--- src/rtl/detect_share_ctrl.sv ---
// detect_share_ctrl: round-robin front end that time-shares one detect_3zero
// serial detector between two word-level requesters. A granted word is
// preceded by a detector clear, shifted MSB-first, and the number of bit
// positions after which the detector fired is returned with the requester id.
module detect_share_ctrl #(
  parameter int WIDTH = 8,
  parameter int CNT_W = 4
) (
  input  logic             clock,
  input  logic             reset,
  input  logic             req0_valid,
  input  logic [WIDTH-1:0] req0_data,
  output logic             req0_ready,
  input  logic             req1_valid,
  input  logic [WIDTH-1:0] req1_data,
  output logic             req1_ready,
  output logic             det_reset,
  output logic             det_bitin,
  input  logic             det_indicator,
  output logic             out_valid,
  output logic             out_id,
  output logic [CNT_W-1:0] out_hits,
  input  logic             out_ready
);

  localparam logic [2:0] S_IDLE  = 3'd0;
  localparam logic [2:0] S_CLEAR = 3'd1;
  localparam logic [2:0] S_SHIFT = 3'd2;
  localparam logic [2:0] S_DRAIN = 3'd3;
  localparam logic [2:0] S_DONE  = 3'd4;

  localparam logic [CNT_W-1:0] LAST_BIT = CNT_W'(WIDTH - 1);
  localparam logic [CNT_W-1:0] ONE      = CNT_W'(1);

  logic [2:0]       state_q,     state_d;
  logic [WIDTH-1:0] shreg_q,     shreg_d;
  logic             id_q,        id_d;
  logic             last_id_q,   last_id_d;
  logic [CNT_W-1:0] hits_q,      hits_d;
  logic [CNT_W-1:0] bit_cnt_q,   bit_cnt_d;
  logic             det_reset_q, det_reset_d;
  logic             det_bitin_q, det_bitin_d;

  logic grant;
  logic accept;

  // Arbitration: a lone requester wins; on a tie the one not served last wins.
  always_comb begin
    grant = 1'b0;
    if (req0_valid && req1_valid) begin
      grant = ~last_id_q;
    end else if (req1_valid) begin
      grant = 1'b1;
    end
  end

  assign req0_ready = (state_q == S_IDLE) && !grant;
  assign req1_ready = (state_q == S_IDLE) && grant;
  assign accept     = (req0_valid && req0_ready) || (req1_valid && req1_ready);

  // Sequencing of one word: accept, clear detector, shift bits, drain, report.
  always_comb begin
    state_d     = state_q;
    shreg_d     = shreg_q;
    id_d        = id_q;
    last_id_d   = last_id_q;
    hits_d      = hits_q;
    bit_cnt_d   = bit_cnt_q;
    det_bitin_d = 1'b1;
    det_reset_d = 1'b1;

    case (state_q)
      S_IDLE: begin
        if (accept) begin
          shreg_d   = grant ? req1_data : req0_data;
          id_d      = grant;
          hits_d    = '0;
          bit_cnt_d = '0;
          state_d   = S_CLEAR;
        end
      end
      S_CLEAR: begin
        state_d = S_SHIFT;
      end
      S_SHIFT: begin
        // The indicator seen in shift cycle n reflects bit n-1, so the first
        // shift cycle has nothing of this word to count yet.
        if ((bit_cnt_q != '0) && det_indicator) begin
          hits_d = hits_q + ONE;
        end
        if (bit_cnt_q == LAST_BIT) begin
          state_d = S_DRAIN;
        end else begin
          bit_cnt_d = bit_cnt_q + ONE;
        end
      end
      S_DRAIN: begin
        if (det_indicator) begin
          hits_d = hits_q + ONE;
        end
        state_d = S_DONE;
      end
      S_DONE: begin
        if (out_ready) begin
          last_id_d = id_q;
          state_d   = S_IDLE;
        end
      end
      default: begin
        state_d = S_IDLE;
      end
    endcase

    // The registered bit output leads the state by one cycle, so the next bit
    // is loaded whenever the coming cycle is a shift cycle.
    if (state_d == S_SHIFT) begin
      det_bitin_d = shreg_q[WIDTH-1];
      shreg_d     = {shreg_q[WIDTH-2:0], 1'b0};
    end
    det_reset_d = (state_d != S_CLEAR);
  end

  // State and datapath registers; reset also holds the detector in reset.
  always_ff @(posedge clock or negedge reset) begin
    if (!reset) begin
      state_q     <= S_IDLE;
      shreg_q     <= '0;
      id_q        <= 1'b0;
      last_id_q   <= 1'b1;
      hits_q      <= '0;
      bit_cnt_q   <= '0;
      det_reset_q <= 1'b0;
      det_bitin_q <= 1'b1;
    end else begin
      state_q     <= state_d;
      shreg_q     <= shreg_d;
      id_q        <= id_d;
      last_id_q   <= last_id_d;
      hits_q      <= hits_d;
      bit_cnt_q   <= bit_cnt_d;
      det_reset_q <= det_reset_d;
      det_bitin_q <= det_bitin_d;
    end
  end

  assign det_reset = det_reset_q;
  assign det_bitin = det_bitin_q;
  assign out_valid = (state_q == S_DONE);
  assign out_id    = id_q;
  assign out_hits  = hits_q;

endmodule

--- config.mk ---
export PLATFORM = asap7
export DESIGN_NAME = detect_share_ctrl
export DESIGN_NICKNAME = d
export VERILOG_FILES = /design/src/rtl/detect_share_ctrl.sv
export SDC_FILE = /design/constraint.sdc
export NUM_CORES = 1
export LEC_CHECK = 0
export BUFFER_PORTS_ARGS = -buffer_cell BUFx2_ASAP7_75t_R
export CORE_UTILIZATION = 49
export CORNER = WC
export DETAILED_ROUTE_END_ITERATION = 8
export GPL_TIMING_DRIVEN = 0
export PLACE_DENSITY = 0.87
export SLEW_MARGIN = 0
export SYNTH_ARGS = -nofsm -noshare
export SYNTH_HDL_FRONTEND = slang
export SYNTH_SLANG_ARGS = --single-unit
export TNS_END_PERCENT = 10
--- constraint.sdc ---
# times in ps, capacitances in fF
create_clock -name clock -period 335 [get_ports clock]
set_input_delay 67 -clock clock [delete_from_list [all_inputs] [get_ports clock]]
set_output_delay 67 -clock clock [all_outputs]
set_load 2 [all_outputs]
# Word-level counts from Yosys, hierarchy flattened
# Index checks and enable logic that the tools add are counted.
# word_totals
input_bits	22
output_inout_bits	10
regBits	23
# classes
n_mux	17
n_bitwise	1
add_sub_neg	2
reduce_logical	19
eq_ne	11
# ops
operator	count
$mux W8	4
$mux W4	4
$pmux W3 S5	1
$pmux W4 S3	1
$eq A3 B2 Y1 const B	3
$mux W3	3
$add A4 B1 Y4 const B	2
$ne A2 B2 Y1 const B	4
$pmux W4 S2	1
$logic_and A1 B1 Y1	6
$reduce_and A2 Y1	3
$reduce_bool A2 Y1	3
$eq A4 B3 Y1 const B	1
$reduce_and A4 Y1	1
$reduce_bool A4 Y1	1
$eq A3 B1 Y1 const B	1
$eq A3 B3 Y1 const B	1
$logic_not A3 Y1	1
$mux W1	3
$ne A3 B1 Y1 const B	1
$reduce_and A3 Y1	1
$reduce_bool A3 Y1	1
$logic_not A1 Y1	1
$logic_or A1 B1 Y1	1
$not A1 Y1	1

# Longest topological paths before layout
# Gate-level depths: netlist of run 1.
# logic_depth
ltp_word	11
ltp_mapped	7

# Least setup slack after synthesis of run 1
# Ideal clock, no wire load.
# synth_timing
kind	register -> register
start	reg state_q[1]
end	reg bit_cnt_q[3]
path_slack_ps	-31.2
t_arrival_ps	355.0
path_buffers	1
setup_time_ps	11.2
path_stages_with_launch	7
path_cell_list	DFFASRHQNx1 -> INVx1 -> AND3x1 -> INVx1 -> OR3x1 -> OA211x2 -> BUFx2
# synth_via
elab_chain_cells	6
# synth_lines
item	line	rtl
start, declared	35	logic [2:0] state_q, state_d;
start signal, assigned	135	state_q <= state_d;
$logic_not A3 Y1	57, 58, 72	
$logic_and A1 B1 Y1, on equally long branches	57, 58	
$logic_and A1 B1 Y1	59	assign accept = (req0_valid && req0_ready) || (req1_valid && req1_ready);
$logic_or A1 B1 Y1	59	
$ne A2 B2 Y1 (no source line)	n/a	
$reduce_and A3 Y1 (no source line)	n/a	
end signal, assigned	140	bit_cnt_q <= bit_cnt_d;
end, declared	40	logic [CNT_W-1:0] bit_cnt_q, bit_cnt_d;
# Several ways; a longest one is shown, not always the timed one.
# A chain may end at the register's enable or synchronous reset.

# Worst setup path in the final report of run 1
# layout_timing
start	reg state_q[0]
end	reg shreg_q[7]
# layout_via
elab_chain_cells	9
# layout_lines
item	line	rtl
$logic_not A3 Y1	57, 58, 72	
$logic_and A1 B1 Y1, on equally long branches	57, 58	
$logic_and A1 B1 Y1	59	
$logic_or A1 B1 Y1	59	
$mux W3	74	if (accept) begin
$pmux W3 S5	72	case (state_q)
$eq A3 B2 Y1	116	if (state_d == S_SHIFT) begin
$reduce_bool A2 Y1 (no source line)	n/a	
$reduce_and A2 Y1 (no source line)	n/a	
end signal, assigned	136	shreg_q <= shreg_d;
end, declared	36	logic [WIDTH-1:0] shreg_q, shreg_d;
# Several ways; a longest one is shown, not always the timed one.

==> impl_metrics.env, run 1 <==
export IMPL_status="complete, but fails checks"
export IMPL_violations="setup timing"
export IMPL_crit_arrival_ps=445
export IMPL_hp_class="in2async"
export IMPL_relSlewSlack=0.472
export IMPL_ys_warn_count=1
export IMPL_critPathSlowestCell="DFFASRHQNx1"
export IMPL_cts_root_buf="BUFx2"
export IMPL_die_area_sq_um=66.4
export IMPL_grt_util_all_layers=0.0746
export IMPL_fin_crit_sh=1.17
export IMPL_most_common_layout_cells="BUFx2 (43), INVx1 (24), DFFASRHQNx1 (23), TIEHIx1 (23), AND2x2 (18)"
export IMPL_ir_worst_vdd_v=0.00575
export IMPL_post_route_min_period_ps=392
export IMPL_slew_violations=0
export IMPL_grt_pass1_wl_um=640
export IMPL_route_detailed_drc=0
export IMPL_ctsHoldBuffers=0
export IMPL_power_leakage_nw=269
export IMPL_dr_total_vias=1464
export IMPL_crit_chain="BUFx6f -> INVx3 -> AND3x1 -> AO21x1 -> BUFx6f -> BUFx6f -> AND2x2 -> AO221x1"
export IMPL_final_util=0.703
export IMPL_syn_to_final_growth_pct=37.6
export IMPL_rows=22
export IMPL_wl_um=403
export IMPL_dieWidth_um=8.15
export IMPL_path_clk_slew_ps=68
export IMPL_worstPathMaxFanout=6
export IMPL_end_kind="flop"
export IMPL_final_cells=254
export IMPL_wl_per_cell_um=1.59
export IMPL_tightest_slew_ps=169
export IMPL_synth_top_area_frac=0.471
export IMPL_viasPerCell=5.76
export IMPL_synth_seq_cells=23
export IMPL_ys_types=26
export IMPL_fin_nets=233
export IMPL_initial_core_util=0.511
export IMPL_async_reset_ff_frac=1.00
export IMPL_rsz0062_at_grt="yes"
export IMPL_cts_tree="built"
export IMPL_worst_path_buf_inv=4
export IMPL_grt_overflow=0
export IMPL_coreArea_sq_um=36.2
export IMPL_critPathMaxStageDelay_ps=133
export IMPL_worst_slack_ps=-56.5
export IMPL_clock_skew_final_ps=9.30
export IMPL_setup_violations=21
export IMPL_seq_area_frac_synth=0.471
export IMPL_worst_hold_slack_ps=1.39
export IMPL_grt_max_degree=24
export IMPL_ios=32
export IMPL_crit_family="flip-flops"
export IMPL_finalHoldViolations=0
export IMPL_synth_area_sq_um=18.5
export IMPL_drive_above_1_share=0.443
export IMPL_synth_top_area_cell="DFFASRHQNx1"
export IMPL_critPathKind="reg2reg"
export IMPL_cp_start_kind="flop"
export IMPL_dpl_cell_count=233
export IMPL_clk_latency_ps=75
export IMPL_synth_ff_type="DFFASRHQNx1"
export IMPL_cts_buffers=3
export IMPL_mostFrequentLayoutCell="BUFx2"
export IMPL_h_tree_depth=1
export IMPL_synthCells=136
export IMPL_synthTopCellsByArea="DFFASRHQNx1 (47%), AND2x2 (9.4%), INVx1 (6.6%)"
export IMPL_p_per_area_mw_per_mm2=14500
export IMPL_n_antenna_cell=0
export IMPL_cap_viol_max_count=0
export IMPL_grt_pass1_vias=1379
export IMPL_port_buffer_count=31
export IMPL_dieHeight_um=8.15
export IMPL_dr_pass1_iters=3
export IMPL_cts_sinks=23
export IMPL_fmax_ghz=2.55
export IMPL_syn_area_per_cell_sq_um=0.136
export IMPL_hpwl_um=282
export IMPL_fin_total_pwr_mw=0.369
export IMPL_drt_iter0_markers=25
export IMPL_place_congestion=0.507
export IMPL_ant_nets=0
export IMPL_crit_top_cell="BUFx6f"
export IMPL_ctsLongestPathBuffers=2
export IMPL_worst_ep_required_time_ps=389
==> cell families (layout without fill, tap and decap cells) <==
family	Yosys count	count (layout)	synth area share
XOR/XNOR	1	1	0.00866
buffers and inverters	35	87	0.0976
AO/OA/AOI/OAI	35	35	0.219
AND/OR/NAND/NOR	41	41	0.202
flip-flops	23	23	0.471
other	1	23	0.00236
==> path summary, 6_finish.rpt <==
kind | cells past startpoint | from | slack [ps] | end
hold reg to reg | 1 | shreg_q[7] | 77 | det_bitin
max in group asynchronous | 1 | reset | 237 | last_id_q
min in group clock | 3 | req0_data[0] | 10 | shreg_q[0]
setup reg to reg | 8 | state_q[0] | -57 | shreg_q[7]
setup / recovery | 8 | state_q[0] | -57 | shreg_q[7]
hold / removal | 1 | reset | 1 | shreg_q[2]
==> metal layers <==
metal,routed length [um],vias to the layer above,GRT usage
M2,141,778,0.157
M1,-,574,-
M6,0,0,0
M7,0,-,0
M5,14,0,0.0201
M4,38,14,0.0204
M3,209,98,0.164
==> synth_stat cells (2+ instances only) <==
cell,number
AND3x1,8
AO221x1,7
AND5x1,2
OR3x1,4
DFFASRHQNx1,23
BUFx2,4
NAND2x1,3
INVx1,28
AOI21x1,3
OAI21x1,4
OA21x2,3
OR4x1,2
AO21x1,12
AOI211x1,2
AND2x2,20
==> registers in the layout, summed over array words and instances (netlist names) <==
name and count:
out_hits 4, det_bitin 1, shreg_q 8, bit_cnt_q 4, state_q 3, last_id_q 1
det_reset 1, out_id 1
==> layout make-up <==
class	instances	area, sq um
flip-flops and latches	23	8.72
clock buffers	3	0.219
multi-input cells	77	8.27
clock inverters	1	0.0875
inverters	29	1.36
fillers	204	10.8
repair buffers	49	4.02
well taps	44	1.28
tie cells	23	1.01
plain buffers	5	0.525
==> power by group <==
group	total, mW	internal [mW]	switching (mW)
clock	0.0293	0.00857	0.0207
sequential	0.113	0.0961	0.0168
combinational	0.227	0.123	0.104
==> repair_timing <==
| action | CTS | global route |
|---|---|---|
| pin swaps | 7 | 8 |
| endpoints found under the setup margin | 20 | 22 |
| gates resized for setup | 13 | 11 |
| setup buffers | 8 | 10 |
| endpoints found under the hold margin | 0 | 0 |
==> per-stage QoR <==
stage | cell area (sq um) | setup slack [ps] | TNS, ps
3_3_place_gp | 23.2 | -37.9 | -429
6_report | 25.5 | -56.5 | -812
3_5_place_dp | 23.2 | -52.1 | -543
2_1_floorplan | 19.7 | -20.7 | -218
5_1_grt | 25.5 | -63.3 | -953
4_1_cts | 24.5 | -57.0 | -747
Note: power is estimated with default switching activity, not from simulation.
==> run 2, diff against run 1 <==
==> constraint.sdc (replaced) <==
# times in ps, capacitances in fF
create_clock -name clock -period 335 [get_ports clock]
set_input_delay 67 -clock clock [delete_from_list [all_inputs] [get_ports clock]]
set_output_delay 67 -clock clock [all_outputs]
set_load 5 [all_outputs]
==> run 2 against run 1 <==
Compared with the run above:
- the flow still finishes with violations (setup timing)
- largest power group unchanged
- worst setup slack gained 3.8 ps
- utilization shrank 1.4 points
- non-clock buffer count shrank 4
- clock skew shrank 0.79 ps
- die area is the same
- total power shrank 1.4%
- highest routed layer unchanged
==> impl_metrics.env, run 2 (synthesis gave the netlist of run 1 again) <==
export IMPL_multi_input_area_sq_um=8.21
export IMPL_viasPerCell=5.78
export IMPL_port_buffer_count=31
export IMPL_rows=22
export IMPL_post_route_min_period_ps=388
export IMPL_power_leakage_nw=259
export IMPL_design_area_sq_um=25.0
export IMPL_worst_slack_ps=-52.7
export IMPL_dpl_cell_count=233
export IMPL_ant_nets=0
export IMPL_fmax_ghz=2.58
export IMPL_drive_above_1_share=0.413
export IMPL_relSlewSlack=0.479
export IMPL_n_antenna_cell=0
export IMPL_cts_sinks=23
export IMPL_cts_buffers=3
export IMPL_fin_nets=229
export IMPL_path_clk_slew_ps=68
export IMPL_worstPathMaxFanout=5
export IMPL_crit_arrival_ps=321
export IMPL_critPathSlowestCell="DFFASRHQNx1"
export IMPL_rrSetupSlack_ps=-52
export IMPL_place_congestion=0.507
export IMPL_r2r_start="state_q[0]"
export IMPL_slew_violations=0
export IMPL_initial_core_util=0.511
export IMPL_status="complete, but fails checks"
export IMPL_cp_start_kind="flop"
export IMPL_tightest_slew_ps=167
export IMPL_grt_pass1_vias=1398
export IMPL_ctsHoldBuffers=0
export IMPL_r2r_end="shreg_q[4]"
export IMPL_grt_overflow=0
export IMPL_dr_pass1_iters=3
export IMPL_hpwl_um=282
export IMPL_cts_tree="built"
export IMPL_most_common_layout_cells="BUFx2 (39), INVx1 (27), DFFASRHQNx1 (23), TIEHIx1 (23), AND2x2 (18)"
export IMPL_crit_chain="AND3x2 -> AND2x4 -> BUFx6f"
export IMPL_worst_hold_slack_ps=2.42
export IMPL_grt_util_all_layers=0.0739
export IMPL_ir_worst_vdd_v=0.00526
export IMPL_ios=32
export IMPL_setup_violations=20
export IMPL_fin_total_pwr_mw=0.364
export IMPL_clk_latency_ps=74
export IMPL_drt_iter0_markers=27
export IMPL_critPathLaunch="state_q[0]"
export IMPL_final_util=0.689
export IMPL_finalHoldViolations=0
export IMPL_dieWidth_um=8.15
export IMPL_crit_family="flip-flops"
export IMPL_worst_path_buf_inv=1
export IMPL_setup_tns_ps=-749
export IMPL_dr_total_vias=1444
export IMPL_p_per_area_mw_per_mm2=14600
export IMPL_num_fill_cells=211
export IMPL_dr_max_layer_used="M5"
export IMPL_violations="setup timing"
export IMPL_seq_area_sq_um=8.72
export IMPL_ctsLongestPathBuffers=2
export IMPL_reg2reg_depth=6
export IMPL_wl_per_cell_um=1.56
export IMPL_critPathKind="reg2out"
export IMPL_dieHeight_um=8.15
export IMPL_cts_root_buf="BUFx2"
export IMPL_placed_area_sq_um=23.2
export IMPL_grt_max_degree=24
export IMPL_syn_to_final_growth_pct=34.8
export IMPL_final_cells=250
export IMPL_rsz0062_at_grt="yes"
export IMPL_coreArea_sq_um=36.2
export IMPL_cap_viol_max_count=0
export IMPL_wl_um=389
export IMPL_die_area_sq_um=66.4
export IMPL_mostFrequentLayoutCell="BUFx2"
export IMPL_end_kind="output pin"
export IMPL_largest_register_ffs=8
export IMPL_critPathMaxStageDelay_ps=123
export IMPL_clock_skew_final_ps=8.51
export IMPL_hp_class="in2async"
export IMPL_grt_pass1_wl_um=637
export IMPL_dr_wl_m3_um=203
export IMPL_post_place_ws_ps=-52.1
export IMPL_wl_m4_um=35
export IMPL_drt_m2_wl_um=138
export IMPL_worst_ep_required_time_ps=268
export IMPL_regMostFlops="shreg_q"
export IMPL_h_tree_depth=1
export IMPL_fin_crit_sh=1.16
export IMPL_route_detailed_drc=0
run 2: what timing repair did:
| item | CTS | global route |
|---|---|---|
| setup buffers | 9 | 5 |
| resized for setup | 15 | 6 |
| endpoints found under the hold margin | 0 | 0 |
| pin swaps | 5 | 7 |
| setup endpoints to repair | 21 | 24 |
run 2: where the power goes:
part           switching [mW]  internal, mW  leakage, nW  total (mW)
sequential             0.0166        0.0961         50.8       0.113
clock                  0.0208       0.00859         4.24      0.0294
combinational           0.111         0.111          204       0.222
run 2: layer usage:
| metal | vias to the layer above | track usage |
|---|---|---|
| M1 | 566 | - |
| M2 | 763 | 0.156 |
| M3 | 102 | 0.162 |
| M4 | 13 | 0.0204 |
| M5 | 0 | 0.0201 |
| M6 | 0 | 0 |
| M7 | - | 0 |
run 2: worst max-delay path by stage:
stage	to	depth (start not counted)	slack [ps]
2_1_floorplan	shreg_q[1]	5	-21
3_3_place_gp	shreg_q[7]	5	-38
3_5_place_dp	out_hits[1]	5	-52
4_1_cts	shreg_q[7]	5	-56
5_1_grt	req1_ready	3	-60
6_report	req1_ready	3	-53
run 2: layout make-up:
| class | instances | share of cell area |
|---|---|---|
| buffer | 5 | 0.0210 |
| clock buffer | 3 | 0.00876 |
| clock inverter | 1 | 0.00350 |
| inverter | 29 | 0.0520 |
| multi-input combinational | 77 | 0.329 |
| sequential | 23 | 0.349 |
| tap | 44 | 0.0514 |
| tie | 23 | 0.0403 |
| timing repair buffer | 45 | 0.145 |
==> run 3, diff against run 2 <==
--- a/config.mk
+++ b/config.mk
@@ -11,6 +11,7 @@
 export DETAILED_ROUTE_END_ITERATION = 8
 export GPL_TIMING_DRIVEN = 0
 export PLACE_DENSITY = 0.87
+export SETUP_SLACK_MARGIN = 15.0
 export SLEW_MARGIN = 0
 export SYNTH_ARGS = -nofsm -noshare
 export SYNTH_HDL_FRONTEND = slang
==> run 3 against run 2 <==
Compared with the run above:
- first-iteration DRC count down 7.4%
- clock skew up 0.13 ps
- critical endpoint unchanged
- clock power hardly changed
- clock-buffer cell count unchanged
- the flow still finishes with violations (setup timing)
- critical path depth stayed put
- sequential share of layout area did not move
- global-route usage did not move
- combinational power barely moved
- utilization did not move
- cell count unchanged
- highest routed layer unchanged
==> impl_metrics.env, run 3 (synthesis gave the netlist of run 1 again) <==
export IMPL_dieWidth_um=8.15
export IMPL_violations="setup timing"
export IMPL_critPathMaxStageDelay_ps=123
export IMPL_hpwl_um=282
export IMPL_dieHeight_um=8.15
export IMPL_crit_chain="AND3x2 -> AND2x4 -> BUFx6f"
export IMPL_grt_util_all_layers=0.0739
export IMPL_dr_total_vias=1440
export IMPL_fmax_ghz=2.58
export IMPL_post_route_min_period_ps=388
export IMPL_finalHoldViolations=0
export IMPL_rsz0062_at_grt="yes"
export IMPL_cts_root_buf="BUFx2"
export IMPL_relSlewSlack=0.479
export IMPL_wl_m4_um=36
export IMPL_tightest_slew_ps=167
export IMPL_critPathSlowestCell="DFFASRHQNx1"
export IMPL_coreArea_sq_um=36.2
export IMPL_power_leakage_nw=259
export IMPL_drive_above_1_share=0.413
export IMPL_regMostFlops="shreg_q"
export IMPL_cap_viol_max_count=0
export IMPL_setup_tns_ps=-745
export IMPL_clk_latency_ps=74
export IMPL_viasPerCell=5.76
export IMPL_fin_nets=229
export IMPL_setup_violations=20
export IMPL_fin_crit_sh=1.16
export IMPL_ant_nets=0
export IMPL_largest_register_ffs=8
export IMPL_grt_pass1_vias=1398
export IMPL_worst_ep_required_time_ps=268
export IMPL_rows=22
export IMPL_grt_overflow=0
export IMPL_place_congestion=0.507
export IMPL_wl_per_cell_um=1.55
export IMPL_n_antenna_cell=0
export IMPL_port_buffer_count=31
export IMPL_cts_buffers=3
export IMPL_most_common_layout_cells="BUFx2 (39), INVx1 (27), DFFASRHQNx1 (23), TIEHIx1 (23), AND2x2 (18)"
export IMPL_h_tree_depth=1
export IMPL_num_fill_cells=208
export IMPL_p_per_area_mw_per_mm2=14600
export IMPL_crit_arrival_ps=321
export IMPL_route_detailed_drc=0
export IMPL_cts_tree="built"
export IMPL_cp_start_kind="flop"
export IMPL_ios=32
export IMPL_status="complete, but fails checks"
export IMPL_cts_sinks=23
export IMPL_worst_path_buf_inv=1
export IMPL_grt_max_degree=24
export IMPL_slew_violations=0
export IMPL_dr_wl_m3_um=201
export IMPL_die_area_sq_um=66.4
export IMPL_worstPathMaxFanout=5
export IMPL_ctsHoldBuffers=0
export IMPL_hp_class="in2async"
export IMPL_ir_worst_vdd_v=0.00526
export IMPL_end_kind="output pin"
export IMPL_clock_skew_final_ps=8.64
export IMPL_mostFrequentLayoutCell="BUFx2"
export IMPL_drt_iter0_markers=25
export IMPL_worst_slack_ps=-52.6
export IMPL_grt_pass1_wl_um=637
export IMPL_initial_core_util=0.511
export IMPL_critPathKind="reg2out"
export IMPL_drt_m2_wl_um=137
export IMPL_worst_hold_slack_ps=2.21
export IMPL_crit_family="flip-flops"
export IMPL_wl_um=387
export IMPL_path_clk_slew_ps=68
export IMPL_ctsLongestPathBuffers=2
export IMPL_dr_pass1_iters=3
export IMPL_syn_to_final_growth_pct=34.8
-- run 3: power by group --
group	leakage, nW	total (mW)	switching [mW]	internal, mW
sequential	50.8	0.113	0.0165	0.0961
combinational	204	0.222	0.111	0.111
clock	4.24	0.0294	0.0209	0.00859
total	259	0.364	0.148	0.216
-- run 3: worst register-to-register path, stage delays in order, from the launching register on --
cell         delay [ps]
DFFASRHQNx1         129
BUFx3                48
AND3x4               42
AO21x1               38
BUFx6f               34
NOR2x2               26
AO221x1              47
-- run 3: path summary, 6_finish.rpt --
kind	startpoint	to	slack [ps]	depth (start not counted)
worst max-delay path	state_q[0]	req1_ready	-53	3
worst min-delay path	reset	shreg_q[2]	2	1
worst max register to register	state_q[0]	shreg_q[4]	-52	6
worst min register to register	shreg_q[7]	det_bitin	78	1
max in group asynchronous	reset	last_id_q	238	1
min in group clock	req0_data[0]	shreg_q[0]	11	3
-- run 3: metrics by stage --
step | setup WS [ps] | util | instance area, sq um | power [mW] | cells
2_1_floorplan | -20.7 | - | 19.7 | 0.275 | 158
3_3_place_gp | -37.9 | 0.640 | 23.2 | 0.304 | 233
3_5_place_dp | -52.1 | 0.640 | 23.2 | 0.309 | 233
4_1_cts | -56.0 | 0.677 | 24.6 | 0.359 | 245
5_1_grt | -60.3 | 0.689 | 25.0 | 0.377 | 250
6_report | -52.6 | 0.689 | 25.0 | 0.364 | 250
-- run 3: what timing repair did --
action,CTS,global route
gates resized for setup,18,3
setup buffers,9,5
pin swaps,5,6
endpoints found under the hold margin,0,0
endpoints found under the setup margin,26,25
-- run 3: area by class of cell --
class	instances	area, sq um	area share
well taps	44	1.28	0.0514
repair buffers	45	3.62	0.145
tie cells	23	1.01	0.0403
multi-input cells	77	8.21	0.329
clock buffers	3	0.219	0.00876
clock inverters	1	0.0875	0.00350
plain buffers	5	0.525	0.0210
inverters	29	1.30	0.0520
flip-flops and latches	23	8.72	0.349
-- run 3: per-layer routing --
layer / up-vias / GRT usage / part of all wire
M7: - / 0 / 0
M6: 0 / 0 / 0
M5: 0 / 0.0201 / 0.031
M4: 13 / 0.0204 / 0.093
M3: 98 / 0.162 / 0.52
M2: 763 / 0.156 / 0.35
M1: 566 / - / -
